File: config.mk
export PLATFORM = ihp-sg13g2
export DESIGN_NAME = ser_scheduler
export DESIGN_NICKNAME = d
export VERILOG_FILES = /design/src/rtl/ser_scheduler_pkg.sv /design/src/rtl/ser_scheduler_rr_arbiter.sv /design/src/rtl/ser_scheduler.sv
export SDC_FILE = /design/constraint.sdc
export NUM_CORES = 1
export LEC_CHECK = 0
export BUFFER_PORTS_ARGS = -buffer_cell sg13g2_buf_2
export CORE_MARGIN = 20
export CORE_UTILIZATION = 53
export DETAILED_ROUTE_END_ITERATION = 7
export HOLD_SLACK_MARGIN = 0.02
export PLACE_DENSITY = 0.86
export SETUP_SLACK_MARGIN = 0.3
export SLEW_MARGIN = 20
export SYNTH_ARGS = -nofsm -noshare
export SYNTH_HDL_FRONTEND = slang
export SYNTH_SLANG_ARGS = --single-unit
export TNS_END_PERCENT = 100
File: constraint.sdc
create_clock -name clock_ser -period 2.4 [get_ports clock_ser]
set_input_delay 0.12 -clock clock_ser [delete_from_list [all_inputs] [get_ports clock_ser]]
set_output_delay 0.12 -clock clock_ser [all_outputs]
set_load 0.005 [all_outputs]
File: src/rtl/ser_scheduler_pkg.sv
// Shared constants for the serializer scheduler: FSM encodings, byte geometry
// and the pointer-advance helper used by the arbiter bookkeeping.
package ser_scheduler_pkg;

  localparam logic [1:0] ST_IDLE  = 2'd0;
  localparam logic [1:0] ST_LOAD  = 2'd1;
  localparam logic [1:0] ST_SHIFT = 2'd2;

  localparam int         BYTE_W     = 8;
  localparam logic [2:0] SHIFT_LAST = 3'd7;

  // Next round-robin start position after a grant to requester v.
  function automatic int wrap_inc(input int v, input int n);
    return (v + 1 >= n) ? 0 : v + 1;
  endfunction

endpackage

File: src/rtl/ser_scheduler_rr_arbiter.sv
// Combinational round-robin arbiter: the search begins at ptr, wraps past the
// top requester back to 0, and the first asserted request wins.
module rr_arbiter #(
  parameter int N_REQ = 4,
  parameter int ID_W  = $clog2(N_REQ)
) (
  input  logic [N_REQ-1:0] req,
  input  logic [ID_W-1:0]  ptr,
  output logic [N_REQ-1:0] gnt,
  output logic [ID_W-1:0]  id,
  output logic             any
);

  // slot_idx[k] is the requester examined k-th in priority order.
  logic [ID_W-1:0]  slot_idx [N_REQ];
  logic [N_REQ-1:0] slot_hit;

  for (genvar gi = 0; gi < N_REQ; gi++) begin : g_slot
    assign slot_idx[gi] = ID_W'((int'(ptr) + gi) % N_REQ);
    assign slot_hit[gi] = req[slot_idx[gi]];
  end

  always_comb begin
    gnt = '0;
    id  = '0;
    any = 1'b0;
    for (int k = N_REQ - 1; k >= 0; k--) begin
      if (slot_hit[k]) begin
        id  = slot_idx[k];
        any = 1'b1;
      end
    end
    gnt[id] = any;
  end

endmodule

File: src/rtl/ser_scheduler.sv
// Round-robin scheduler feeding one LSB-first byte serializer: grants a byte,
// pulses the load strobe, then tracks the 8 shift cycles and the output strobes.
module ser_scheduler
  import ser_scheduler_pkg::*;
#(
  parameter int N_REQ = 4,
  parameter int ID_W  = $clog2(N_REQ)
) (
  input  logic                    clock_ser,
  input  logic                    reset,
  input  logic [N_REQ-1:0]        req_valid,
  input  logic [BYTE_W*N_REQ-1:0] req_data,
  output logic [N_REQ-1:0]        req_ready,
  output logic [BYTE_W-1:0]       ser_data,
  output logic                    ser_enable,
  output logic                    bit_valid,
  output logic                    bit_last,
  output logic [ID_W-1:0]         bit_owner,
  output logic                    busy
);

  logic [1:0]        state_reg;
  logic [2:0]        cnt_reg;
  logic [ID_W-1:0]   rr_ptr_reg;
  logic [ID_W-1:0]   owner_reg;
  logic [BYTE_W-1:0] ser_data_reg;
  logic              ser_enable_reg;
  logic              bit_valid_reg;
  logic              bit_last_reg;
  logic [ID_W-1:0]   bit_owner_reg;

  logic [N_REQ-1:0]  gnt;
  logic [ID_W-1:0]   gnt_id;
  logic              any_req;
  logic              accept_window;
  logic              accept;
  logic [BYTE_W-1:0] req_bytes [N_REQ];

  for (genvar gi = 0; gi < N_REQ; gi++) begin : g_unpack
    assign req_bytes[gi] = req_data[gi*BYTE_W +: BYTE_W];
  end

  rr_arbiter #(.N_REQ(N_REQ), .ID_W(ID_W)) u_arb (
    .req (req_valid),
    .ptr (rr_ptr_reg),
    .gnt (gnt),
    .id  (gnt_id),
    .any (any_req)
  );

  // A new byte can only be taken while idle or on the final shift cycle,
  // which is what gives the 9-cycle back-to-back period.
  assign accept_window = (state_reg == ST_IDLE) ||
                         ((state_reg == ST_SHIFT) && (cnt_reg == SHIFT_LAST));
  assign accept        = !reset && accept_window && any_req;
  assign req_ready     = accept ? gnt : '0;

  always_ff @(posedge clock_ser) begin
    if (reset) begin
      state_reg      <= ST_IDLE;
      cnt_reg        <= '0;
      rr_ptr_reg     <= '0;
      owner_reg      <= '0;
      ser_data_reg   <= '0;
      ser_enable_reg <= 1'b0;
      bit_valid_reg  <= 1'b0;
      bit_last_reg   <= 1'b0;
      bit_owner_reg  <= '0;
    end else begin
      ser_enable_reg <= accept;
      // The serializer output changes on the edge closing each shift cycle,
      // so the strobes are the shift-state flags delayed by one register.
      bit_valid_reg  <= (state_reg == ST_SHIFT);
      bit_last_reg   <= (state_reg == ST_SHIFT) && (cnt_reg == SHIFT_LAST);
      if (state_reg == ST_SHIFT) begin
        bit_owner_reg <= owner_reg;
      end

      if (accept) begin
        ser_data_reg <= req_bytes[gnt_id];
        owner_reg    <= gnt_id;
        rr_ptr_reg   <= ID_W'(wrap_inc(int'(gnt_id), N_REQ));
      end

      case (state_reg)
        ST_IDLE: begin
          if (accept) state_reg <= ST_LOAD;
        end
        ST_LOAD: begin
          state_reg <= ST_SHIFT;
          cnt_reg   <= '0;
        end
        ST_SHIFT: begin
          cnt_reg <= cnt_reg + 3'd1;
          if (cnt_reg == SHIFT_LAST) begin
            state_reg <= accept ? ST_LOAD : ST_IDLE;
          end
        end
        default: state_reg <= ST_IDLE;
      endcase
    end
  end

  assign ser_data   = ser_data_reg;
  assign ser_enable = ser_enable_reg;
  assign bit_valid  = bit_valid_reg;
  assign bit_last   = bit_last_reg;
  assign bit_owner  = bit_owner_reg;
  assign busy       = (state_reg != ST_IDLE);

endmodule
==> results of run 1 <==
-- through the flow --
step                      hold slack (ns)  utilization  setup WS [ns]
final                              0.0866        0.747          0.615
after global routing               0.0697        0.747          0.433
after CTS                          0.0789        0.747          0.619
after detailed placement            0.290        0.733          0.848
after global placement              0.285        0.733          0.922
after floorplan                     0.273            -           1.32
-- final cells by class --
class	instances	area, um2
flip-flops and latches	22	1080
multi-input cells	84	1080
fillers	181	1010
repair buffers	62	550
tie cells	22	160
inverters	9	50.8
clock buffers	5	45.4
clock inverters	2	10.9
-- synth_stat cells --
library cell  number  area share
dfrbpq_1          22        0.47
nor2b_1           12       0.047
a21oi_1           10       0.039
nand2_1           10       0.031
mux2_1             9       0.071
inv_1              8       0.019
mux4_1             8        0.13
nor2_1             7       0.022
o21ai_1            7       0.027
buf_1              5       0.016
nand2b_1           5       0.020
a22oi_1            2      0.0094
and2_1             2      0.0079
buf_4              2       0.013
nand3_1            2      0.0079
nand3b_1           2       0.011
a21o_1             1      0.0055
buf_2              1      0.0039
buf_8              1       0.010
inv_2              1      0.0031
nand4_1            1      0.0047
nor3_1             1      0.0039
nor4_1             1      0.0047
or2_1              1      0.0039
or2_2              1      0.0047
or4_1              1      0.0063
tiehi              1      0.0031
xnor2_1            1      0.0063
-- worst max-delay path: stages, from the launching register on --
cell      delay, ns
dfrbpq_1       0.23
inv_1          0.07
a21oi_1        0.07
o21ai_1        0.58
buf_1          0.26
or2_2          0.13
nor2_1         0.04
buf_2          0.11
-- report_power, final --
group / switching, mW / total, mW / internal [mW]
logic: 0.0813 / 0.208 / 0.127
clock network: 0.0780 / 0.122 / 0.0442
registers: 0.0167 / 0.565 / 0.548
-- cells by family (layout without fill, tap and decap cells) --
group,after synthesis,after routing,share of synthesized area
buf+inv,18,78,0.0644
flops,22,22,0.467
compound gates,20,20,0.0817
xor+xnor,1,1,0.00628
simple gates,46,46,0.175
mux,17,17,0.203
other cells,1,22,0.00314
-- metal layers --
metal	track usage	routed length, um
Metal2	0.172	2820
Metal3	0.0902	1960
Metal4	0	99
Metal5	0	0
-- final timing paths --
check	slack [ns]	end	cells past startpoint
max	0.61	req_ready[3]	7
min	0.09	cnt_reg[2]	2
max reg2reg	0.82	ser_data[6]	6
min reg2reg	0.30	bit_owner[1]	2
==> qor.txt, run 1 <==
Outcome: completed
Syn avg cell area: 18.5 um2
Core area: 3980 um2
CP Launch Type: flop
Max reg flops: 8
Worst Hold Launch: reset
First-pass GRT wire length: 7470 um
Synth-to-layout area growth: 28.6%
Most frequent cells in the layout: 60 x buf_2, 22 x dfrbpq_1, 22 x tiehi
CP startpoint: rr_ptr_reg[1]
Post-Syn Area: 2310 um2
Final min period: 1.79 ns
Min-Delay Path Class: in -> reg
F_max: 560 MHz
Final instance area: 2970 um2
R2r startpoint: rr_ptr_reg[1]
Cells after Synth: 125
Relative slew slack: 0.707
Die area: 11,200 um2
H-tree levels: 2
Via density: 5.39
Total iterations of the first detailed-routing run: 4
CP endpoint kind: output port
Die W: 106 um
Final setup viols: 0
GR Util All Layers: 0.0628
Post-CTS Hold Fix Bufs: 0
CP required: 2.28 ns
CP Max Fanout: 8
Placed inst area: 2910 um2
Placed Cells: 199
Vias in the first global route: 1,170
Antenna Nets Post-Route: 0
Clk slew on worst S/H paths: 0.06 ns
Unrepaired setup endpoints after global routing: no
Peak VDD IR: 1860 uV
Finished Layout Cells: 206
Initial Utilization: 0.581
Max Slew Vio Count: 0
CTS max path bufs: 2
Vias: 1,111
Sequential area share after synthesis: 0.467
# nets final: 244
Ratio of cells with drive above 1 in the final layout: 0.301
Post-DP HPWL: 4140 um
Leakage power: 80.7 nW
Unique masters post-synth: 28
Number of top-level pins: 56
Period utilization: 0.744
DIE HEIGHT: 106 um
Cts repair resizes: 0
Root buf cell: buf_2
Crit Path Class: reg -> out
Num tapcells: 0
PD cells: 301 nW/um2
Endpoints failing hold: 0
Postcts setup bufs: 0
Pins over their fanout limit: 0
CTS tree: built
CP arrival: 1.67 ns
Largest net degree at the start of global routing: 9
Max-capacitance violation count: 0
Yosys Warn Count: 1
CTS sink cnt: 22
Total chip power: 895 uW
Num CTS Buffers: 5
Remaining DRCs: 0
Tightest Pin Transition: 0.735 ns
Most common cell after layout, fill and taps aside: buf_2
GRT overflow: 0
Synth Register Bits: 22
Mean routed wirelength per cell: 23.7 um
Initial antenna violation count: 0
Worst-Skew Late Latency: 0.20 ns
1st-iter DRT viols: 92
TNS Setup: 0 ns
GP Congestion: 0.608
Final wirelength: 4880 um
Clock Skew: 0.00919 ns
Ant diodes: 0
Row cnt: 16
Port Buffer Count: 55
(Power assumes the default switching activity.)
==> run 2: changes to the inputs <==
Settings changed: CORE_UTILIZATION 53 to 45, PLACE_DENSITY 0.86 to 0.77.
Clock period 2.4 ns to 1.6 ns, I/O delays scaled along.
==> qor.txt, run 2 (synthesis gave the netlist of run 1 again) <==
Num CTS Buffers: 5 (unchanged)
Max-capacitance violation count: 0 (unchanged)
H-tree levels: 2 (unchanged)
Port Buffer Count: 55 (unchanged)
Number of top-level pins: 56 (unchanged)
TNS Setup: 0 ns (unchanged)
Leakage power: 123 nW (was 80.7 nW)
Clock Skew: 0.00302 ns (was 0.00919 ns)
Vias in the first global route: 1,176 (was 1,170)
CTS sink cnt: 22 (unchanged)
Largest net degree at the start of global routing: 9 (unchanged)
CTS tree: built (unchanged)
Peak VDD IR: 3320 uV (was 1860 uV)
Clk slew on worst S/H paths: 0.04 ns (was 0.06 ns)
Synth-to-layout area growth: 36.6% (was 28.6%)
F_max: 808 MHz
Ratio of cells with drive above 1 in the final layout: 0.320 (was 0.301)
Endpoints failing hold: 0 (unchanged)
Worst-Skew Late Latency: 0.19 ns (was 0.20 ns)
Vias: 1,186 (was 1,111)
CP required: 1.68 ns (was 2.28 ns)
Fill cells: 253 (was 181)
DIE HEIGHT: 112 um (was 106 um)
Reg-to-reg slack, setup: 0.36 ns (was 0.82 ns)
Core area: 4830 um2 (was 3980 um2)
Total iterations of the first detailed-routing run: 4 (unchanged)
PD cells: 453 nW/um2 (was 301 nW/um2)
Outcome: completed (unchanged)
Max Slew Vio Count: 0 (unchanged)
Most common cell after layout, fill and taps aside: buf_2 (unchanged)
Antenna Nets Post-Route: 0 (unchanged)
GP Congestion: 0.522 (was 0.608)
Min-Delay Path Class: in -> reg (unchanged)
Buf/Inv on CP: 2 (was 3)
Critical-path top delay cell: dfrbpq_2 (was o21ai_1)
GRT overflow: 0 (unchanged)
CP Max Fanout: 7 (was 8)
First-pass GRT wire length: 7890 um (was 7470 um)
Die W: 112 um (was 106 um)
Period utilization: 0.773
Largest stage delay on the critical path: 0.22 ns (was 0.58 ns)
Ant diodes: 0 (unchanged)
Hold slack: 0.0648 ns (was 0.0866 ns)
Most frequent cells in the layout: 57 x buf_2, 22 x tiehi, 19 x buf_1 (was 60 x buf_2, 22 x dfrbpq_1, 22 x tiehi)
Root buf cell: buf_4 (was buf_2)
Row cnt: 18 (was 16)
CP top delay family: compound AO/OA/AOI/OAI gates (unchanged)
Die area: 12,500 um2 (was 11,200 um2)
Remaining DRCs: 0 (unchanged)
Pins over their fanout limit: 0 (unchanged)
# nets final: 260 (was 244)
Mean routed wirelength per cell: 24.6 um (was 23.7 um)
Final wirelength: 5460 um (was 4880 um)
Num tapcells: 0 (unchanged)
Initial Utilization: 0.478 (was 0.581)
Max reg flops: 8 (unchanged)
1st-iter DRT viols: 128 (was 92)
CTS max path bufs: 2 (unchanged)
Critical-path cell list: a21o_1 > a21oi_1 > o21ai_1 > buf_8 > buf_2 > mux4_1 > mux2_1 (was inv_1 > a21oi_1 > o21ai_1 > buf_1 > or2_2 > nor2_1 > buf_2)
Via density: 5.34 (was 5.39)
Unrepaired setup endpoints after global routing: yes (was no)
Post-DP HPWL: 4510 um (was 4140 um)
Final setup viols: 0 (unchanged)
CP arrival: 1.32 ns (was 1.67 ns)
CP Launch Type: flop (unchanged)
Final Core Density: 0.653 (was 0.747)
Final min period: 1.24 ns
Relative slew slack: 0.924 (was 0.707)
Tightest Pin Transition: 0.190 ns (was 0.735 ns)
CP endpoint kind: flop (was output port)
Post-CTS Hold Fix Bufs: 0 (unchanged)
GR Util All Layers: 0.0601 (was 0.0628)
Initial antenna violation count: 0 (unchanged)
Crit Path Class: reg -> reg (was reg -> out)
## run 2: cell types whose count changed in the layout (fill, tap and decap cells not counted)
cell / change
nand2_2: +1
dfrbpq_2: +4
dfrbpq_1: -4
inv_4: +1
buf_4: +6
buf_2: -3
buf_1: +12
buf_8: +1
nand2_1: -1
inv_2: -1
## run 2: worst paths after layout
kind                 start            to  cells after the start
max          rr_ptr_reg[1]   ser_data[2]                      7
min                  reset    cnt_reg[0]                      2
max reg2reg  rr_ptr_reg[1]   ser_data[2]                      7
min reg2reg   bit_owner[0]  bit_owner[0]                      2
## run 2: layout make-up
class / count / area (um2) / area share
clock buffer: 5 / 72.6 / 0.0230
multi-input combinational: 84 / 1080 / 0.342
sequential: 22 / 1090 / 0.344
timing repair buffer: 78 / 693 / 0.220
clock inverter: 2 / 10.9 / 0.00345
tie: 22 / 160 / 0.0506
inverter: 9 / 54.4 / 0.0173
## run 2: worst register-to-register path: stages, from the launching register on
cell	delay, ns
dfrbpq_2	0.22
a21o_1	0.13
a21oi_1	0.08
o21ai_1	0.17
buf_8	0.14
buf_2	0.08
mux4_1	0.21
mux2_1	0.11
## run 2: per-stage QoR
step	cells	setup WS, ns	instance area (um2)	power, mW
floorplan	146	0.517	2460	1.08
global placement	200	0.336	2940	1.17
detailed placement	200	0.204	2940	1.18
CTS	212	0.303	3070	1.43
global route	222	0.286	3160	1.49
finish	222	0.363	3160	1.43
## run 2: power breakdown
part / switching [mW] / internal, mW
clock: 0.117 / 0.119
combinational: 0.137 / 0.207
sequential: 0.0219 / 0.829
total: 0.276 / 1.15
## run 2: metal layers
metal / share of wire / wire length, um / global-route usage / vias up
Metal5: 0 / 0 / 0 / -
Metal4: 0.045 / 247 / 0.00430 / 0
Metal3: 0.34 / 1850 / 0.0753 / 33
Metal2: 0.62 / 3360 / 0.175 / 530
Metal1: - / - / - / 623
## run 2: timing repair
action | 4_1_cts | 5_1_grt
endpoints found under the setup margin | 11 | 8
hold endpoints to repair | 0 | 0
setup buffers | 5 | 10
pin swaps | 4 | 5
resized for setup | 4 | 4
==> run 3: changes to the inputs <==
Settings changed: ABC_AREA from default to 1, CORE_UTILIZATION 45 to 47, PLACE_DENSITY 0.77 to 0.78.
Clock period 1.6 ns to 1.1 ns, I/O delays scaled along.
==> qor.txt, run 3 <==
Hold slack: 0.0794 ns (was 0.0648 ns)
Post-CTS Hold Fix Bufs: 0 (unchanged)
Most frequent cells in the layout: 68 x buf_2, 27 x buf_1, 22 x tiehi (was 57 x buf_2, 22 x tiehi, 19 x buf_1)
Total chip power: 4.48 mW (was 1.43 mW)
Switching share of power: 0.370 (was 0.193)
Final wirelength: 7090 um (was 5460 um)
PD cells: 1120 nW/um2 (was 453 nW/um2)
Num tapcells: 0 (unchanged)
Crit Path Class: reg -> out (was reg -> reg)
Initial Utilization: 0.502 (was 0.478)
Antenna Nets Post-Route: 0 (unchanged)
CP arrival: 1.37 ns (was 1.32 ns)
Buf/Inv on CP: 3 (was 2)
Syn avg cell area: 13.7 um2 (was 18.5 um2)
Relative slew slack: 0.933 (was 0.924)
Peak VDD IR: 15,500 uV (was 3320 uV)
Clock Skew: 0.00526 ns (was 0.00302 ns)
Num CTS Buffers: 5 (unchanged)
Sequential area share after synthesis: 0.397 (was 0.467)
Most common cell after layout, fill and taps aside: buf_2 (unchanged)
Max reg flops: 8 (unchanged)
CTS tree: built (unchanged)
CP top delay family: simple AND/OR/NAND/NOR gates (was compound AO/OA/AOI/OAI gates)
Ratio of cells with drive above 1 in the final layout: 0.447 (was 0.320)
Combinational group share of total power: 0.594 (was 0.241)
Final instance area: 4020 um2 (was 3160 um2)
Die W: 116 um (was 112 um)
Min-Delay Path Class: in -> reg (unchanged)
Worst setup margin: -0.323 ns (was 0.363 ns)
Number of top-level pins: 56 (unchanged)
CP Max Fanout: 8 (was 7)
CP required: 1.04 ns (was 1.68 ns)
Placed inst area: 3510 um2 (was 2940 um2)
Cells after Synth: 198 (was 125)
Failing checks: negative setup slack
GR Util All Layers: 0.0687 (was 0.0601)
Core area: 5410 um2 (was 4830 um2)
Via density: 5.20 (was 5.34)
Placed Cells: 300 (was 200)
Fill cells: 249 (was 253)
Reg-to-reg slack, setup: -0.31 ns (was 0.36 ns)
Critical-path top delay cell: dfrbpq_2 (unchanged)
Max Slew Vio Count: 0 (unchanged)
Largest stage delay on the critical path: 0.27 ns (was 0.22 ns)
Post-synth top flop: dfrbpq_1 (unchanged)
CP most frequent cell: nand2_2
Endpoints failing hold: 0 (unchanged)
Mean routed wirelength per cell: 22.0 um (was 24.6 um)
Post-DP HPWL: 4930 um (was 4510 um)
Outcome: finished with violations (was completed)
Largest net degree at the start of global routing: 9 (unchanged)
Leading area contributor after synthesis: dfrbpq_1 (unchanged)
1st-iter DRT viols: 92 (was 128)
Top cell type's share of synthesized area: 0.397 (was 0.467)
F_max: 703 MHz
Period utilization: 1.29
Synth-to-layout area growth: 47.9% (was 36.6%)
Post-Syn Area: 2710 um2 (was 2310 um2)
Yosys Warn Count: 1 (unchanged)
Top cells by count, synth: 24 x nand2_1, 22 x dfrbpq_1, 21 x nand3_1 (was 22 x dfrbpq_1, 12 x nor2b_1, 10 x a21oi_1, 10 x nand2_1, 9 x mux2_1)
Ranking of synthesized cells by area: dfrbpq_1 40%, nand3_1 7.0%, nand2_1 6.4%, nand2b_1 5.0%, a21oi_1 4.7% (was dfrbpq_1 47%, mux4_1 13%, mux2_1 7.1%, nor2b_1 4.7%, a21oi_1 3.9%)
Reg-to-reg endpoint: ser_data[1] (was ser_data[2])
# nets final: 359 (was 260)
Finished Layout Cells: 322 (was 222)
Clock power share: 0.084 (was 0.165)
Synth Register Bits: 22 (unchanged)
Root buf cell: buf_4 (unchanged)
Die area: 13,500 um2 (was 12,500 um2)
Tightest Pin Transition: 0.167 ns (was 0.190 ns)
P_sw: 1.66 mW (was 276 uW)
Initial antenna violation count: 0 (unchanged)
Final min period: 1.42 ns
Final setup viols: 18 (was 0)
TNS Setup: -4.34 ns (was 0 ns)
CP endpoint kind: output port (was flop)
R2r worst-path depth: 11 (was 7)
Critical-path cell list: xor2_1 > nand2_2 > nand2_2 > nand2_2 > nand3_1 > nand2_2 > buf_8 > buf_8 > nor2_2 > buf_2 (was a21o_1 > a21oi_1 > o21ai_1 > buf_8 > buf_2 > mux4_1 > mux2_1)
Vias: 1,675 (was 1,186)
H-tree levels: 2 (unchanged)
Hold Path Cell Cnt: 4 (was 2)
Pins over their fanout limit: 0 (unchanged)
Vias in the first global route: 1,656 (was 1,176)
Most common cell in the synthesized netlist: nand2_1 (was dfrbpq_1)
GRT overflow: 0 (unchanged)
Worst-Skew Late Latency: 0.20 ns (was 0.19 ns)
Ant diodes: 0 (unchanged)
CP Launch Type: flop (unchanged)
Unrepaired setup endpoints after global routing: yes (unchanged)
R2r startpoint: rr_ptr_reg[0] (was rr_ptr_reg[1])
Port Buffer Count: 55 (unchanged)
DP Worst Slack: -0.185 ns (was 0.204 ns)
Remaining DRCs: 0 (unchanged)
Leakage power: 118 nW (was 123 nW)
Part of the power in registers: 0.322 (was 0.594)
DIE HEIGHT: 116 um (was 112 um)
P_int: 2.82 mW (was 1.15 mW)
First-pass GRT wire length: 10,400 um (was 7890 um)
CTS sink cnt: 22 (unchanged)
Unique masters post-synth: 25 (was 28)
CTS max path bufs: 2 (unchanged)
Final Core Density: 0.742 (was 0.653)
Hold path endpoint: bit_valid (was cnt_reg[0])
GP Congestion: 0.557 (was 0.522)
Max-capacitance violation count: 0 (unchanged)
Row cnt: 19 (was 18)
Clk slew on worst S/H paths: 0.05 ns (was 0.04 ns)
Total iterations of the first detailed-routing run: 4 (unchanged)
Worst Hold Launch: reset (unchanged)
## run 3: cell count changes in the layout (fill, tap and decap cells not counted), sizes merged, moves of 9 or more
cell	change
nand2	+23
nand3	+19
nor2	+16
buf	+26
mux2	-9
nand2b	+10
inv	+11
a21oi	+9
## run 3: logic make-up (layout without fill, tap and decap cells)
kind of cell,after synthesis,in the layout,synth area share
flip-flops,22,22,0.397
AND/OR/NAND/NOR,116,116,0.384
AO/OA/AOI/OAI,29,29,0.107
XOR/XNOR,2,2,0.0107
buffers and inverters,28,131,0.0983
other,1,22,0.00267
## run 3: power by group through the flow
stage | Clock (mW) | Sequential [mW] | Combinational, mW
2_1_floorplan | 0 | 1.42 | 1.56
3_3_place_gp | 0 | 1.44 | 1.85
3_5_place_dp | 0 | 1.45 | 1.87
4_1_cts | 0.381 | 1.44 | 2.38
5_1_grt | 0.418 | 1.45 | 2.89
6_report | 0.376 | 1.44 | 2.66
## run 3: worst max path at each step
stage	start	endpoint	slack, ns	depth (start not counted)
after CTS	rr_ptr_reg[0]	req_ready[0]	-0.20	10
after global routing	rr_ptr_reg[0]	req_ready[1]	-0.43	10
after floorplan	rr_ptr_reg[0]	ser_data[1]	-0.14	13
after global placement	rr_ptr_reg[0]	ser_data[5]	-0.17	12
final	rr_ptr_reg[0]	req_ready[0]	-0.32	10
after detailed placement	rr_ptr_reg[0]	ser_data[5]	-0.18	12
## run 3: routing by layer
layer,track usage,routed length [um],vias up
Metal2,0.187,3980,734
Metal4,0.00420,336,0
Metal1,-,-,885
Metal5,0,0,-
Metal3,0.0962,2770,56
## run 3: timing repair
action                                  4_1_cts  5_1_grt
endpoints found under the setup margin       22       21
gates resized for setup                      34       24
setup buffers                                13        1
pin swaps                                    21       17
## run 3: cell type report
type | count | area (um2) | share of cell area
Inverter | 20 | 145 | 0.0361
Clock inverter | 2 | 10.9 | 0.00271
Tie cell | 22 | 160 | 0.0398
Clock buffer | 6 | 79.8 | 0.0199
Multi-Input combinational cell | 147 | 1490 | 0.371
Sequential cell | 22 | 1080 | 0.269
Timing Repair Buffer | 103 | 1050 | 0.262
## run 3: worst register-to-register path: cells and delay by family (launching register included)
family | cells | stage delay, ns
AO/OA/AOI/OAI | 1 | 0.06
XOR/XNOR | 1 | 0.17
flip-flops | 1 | 0.27
buffers and inverters | 1 | 0.10
AND/OR/NAND/NOR | 8 | 0.68
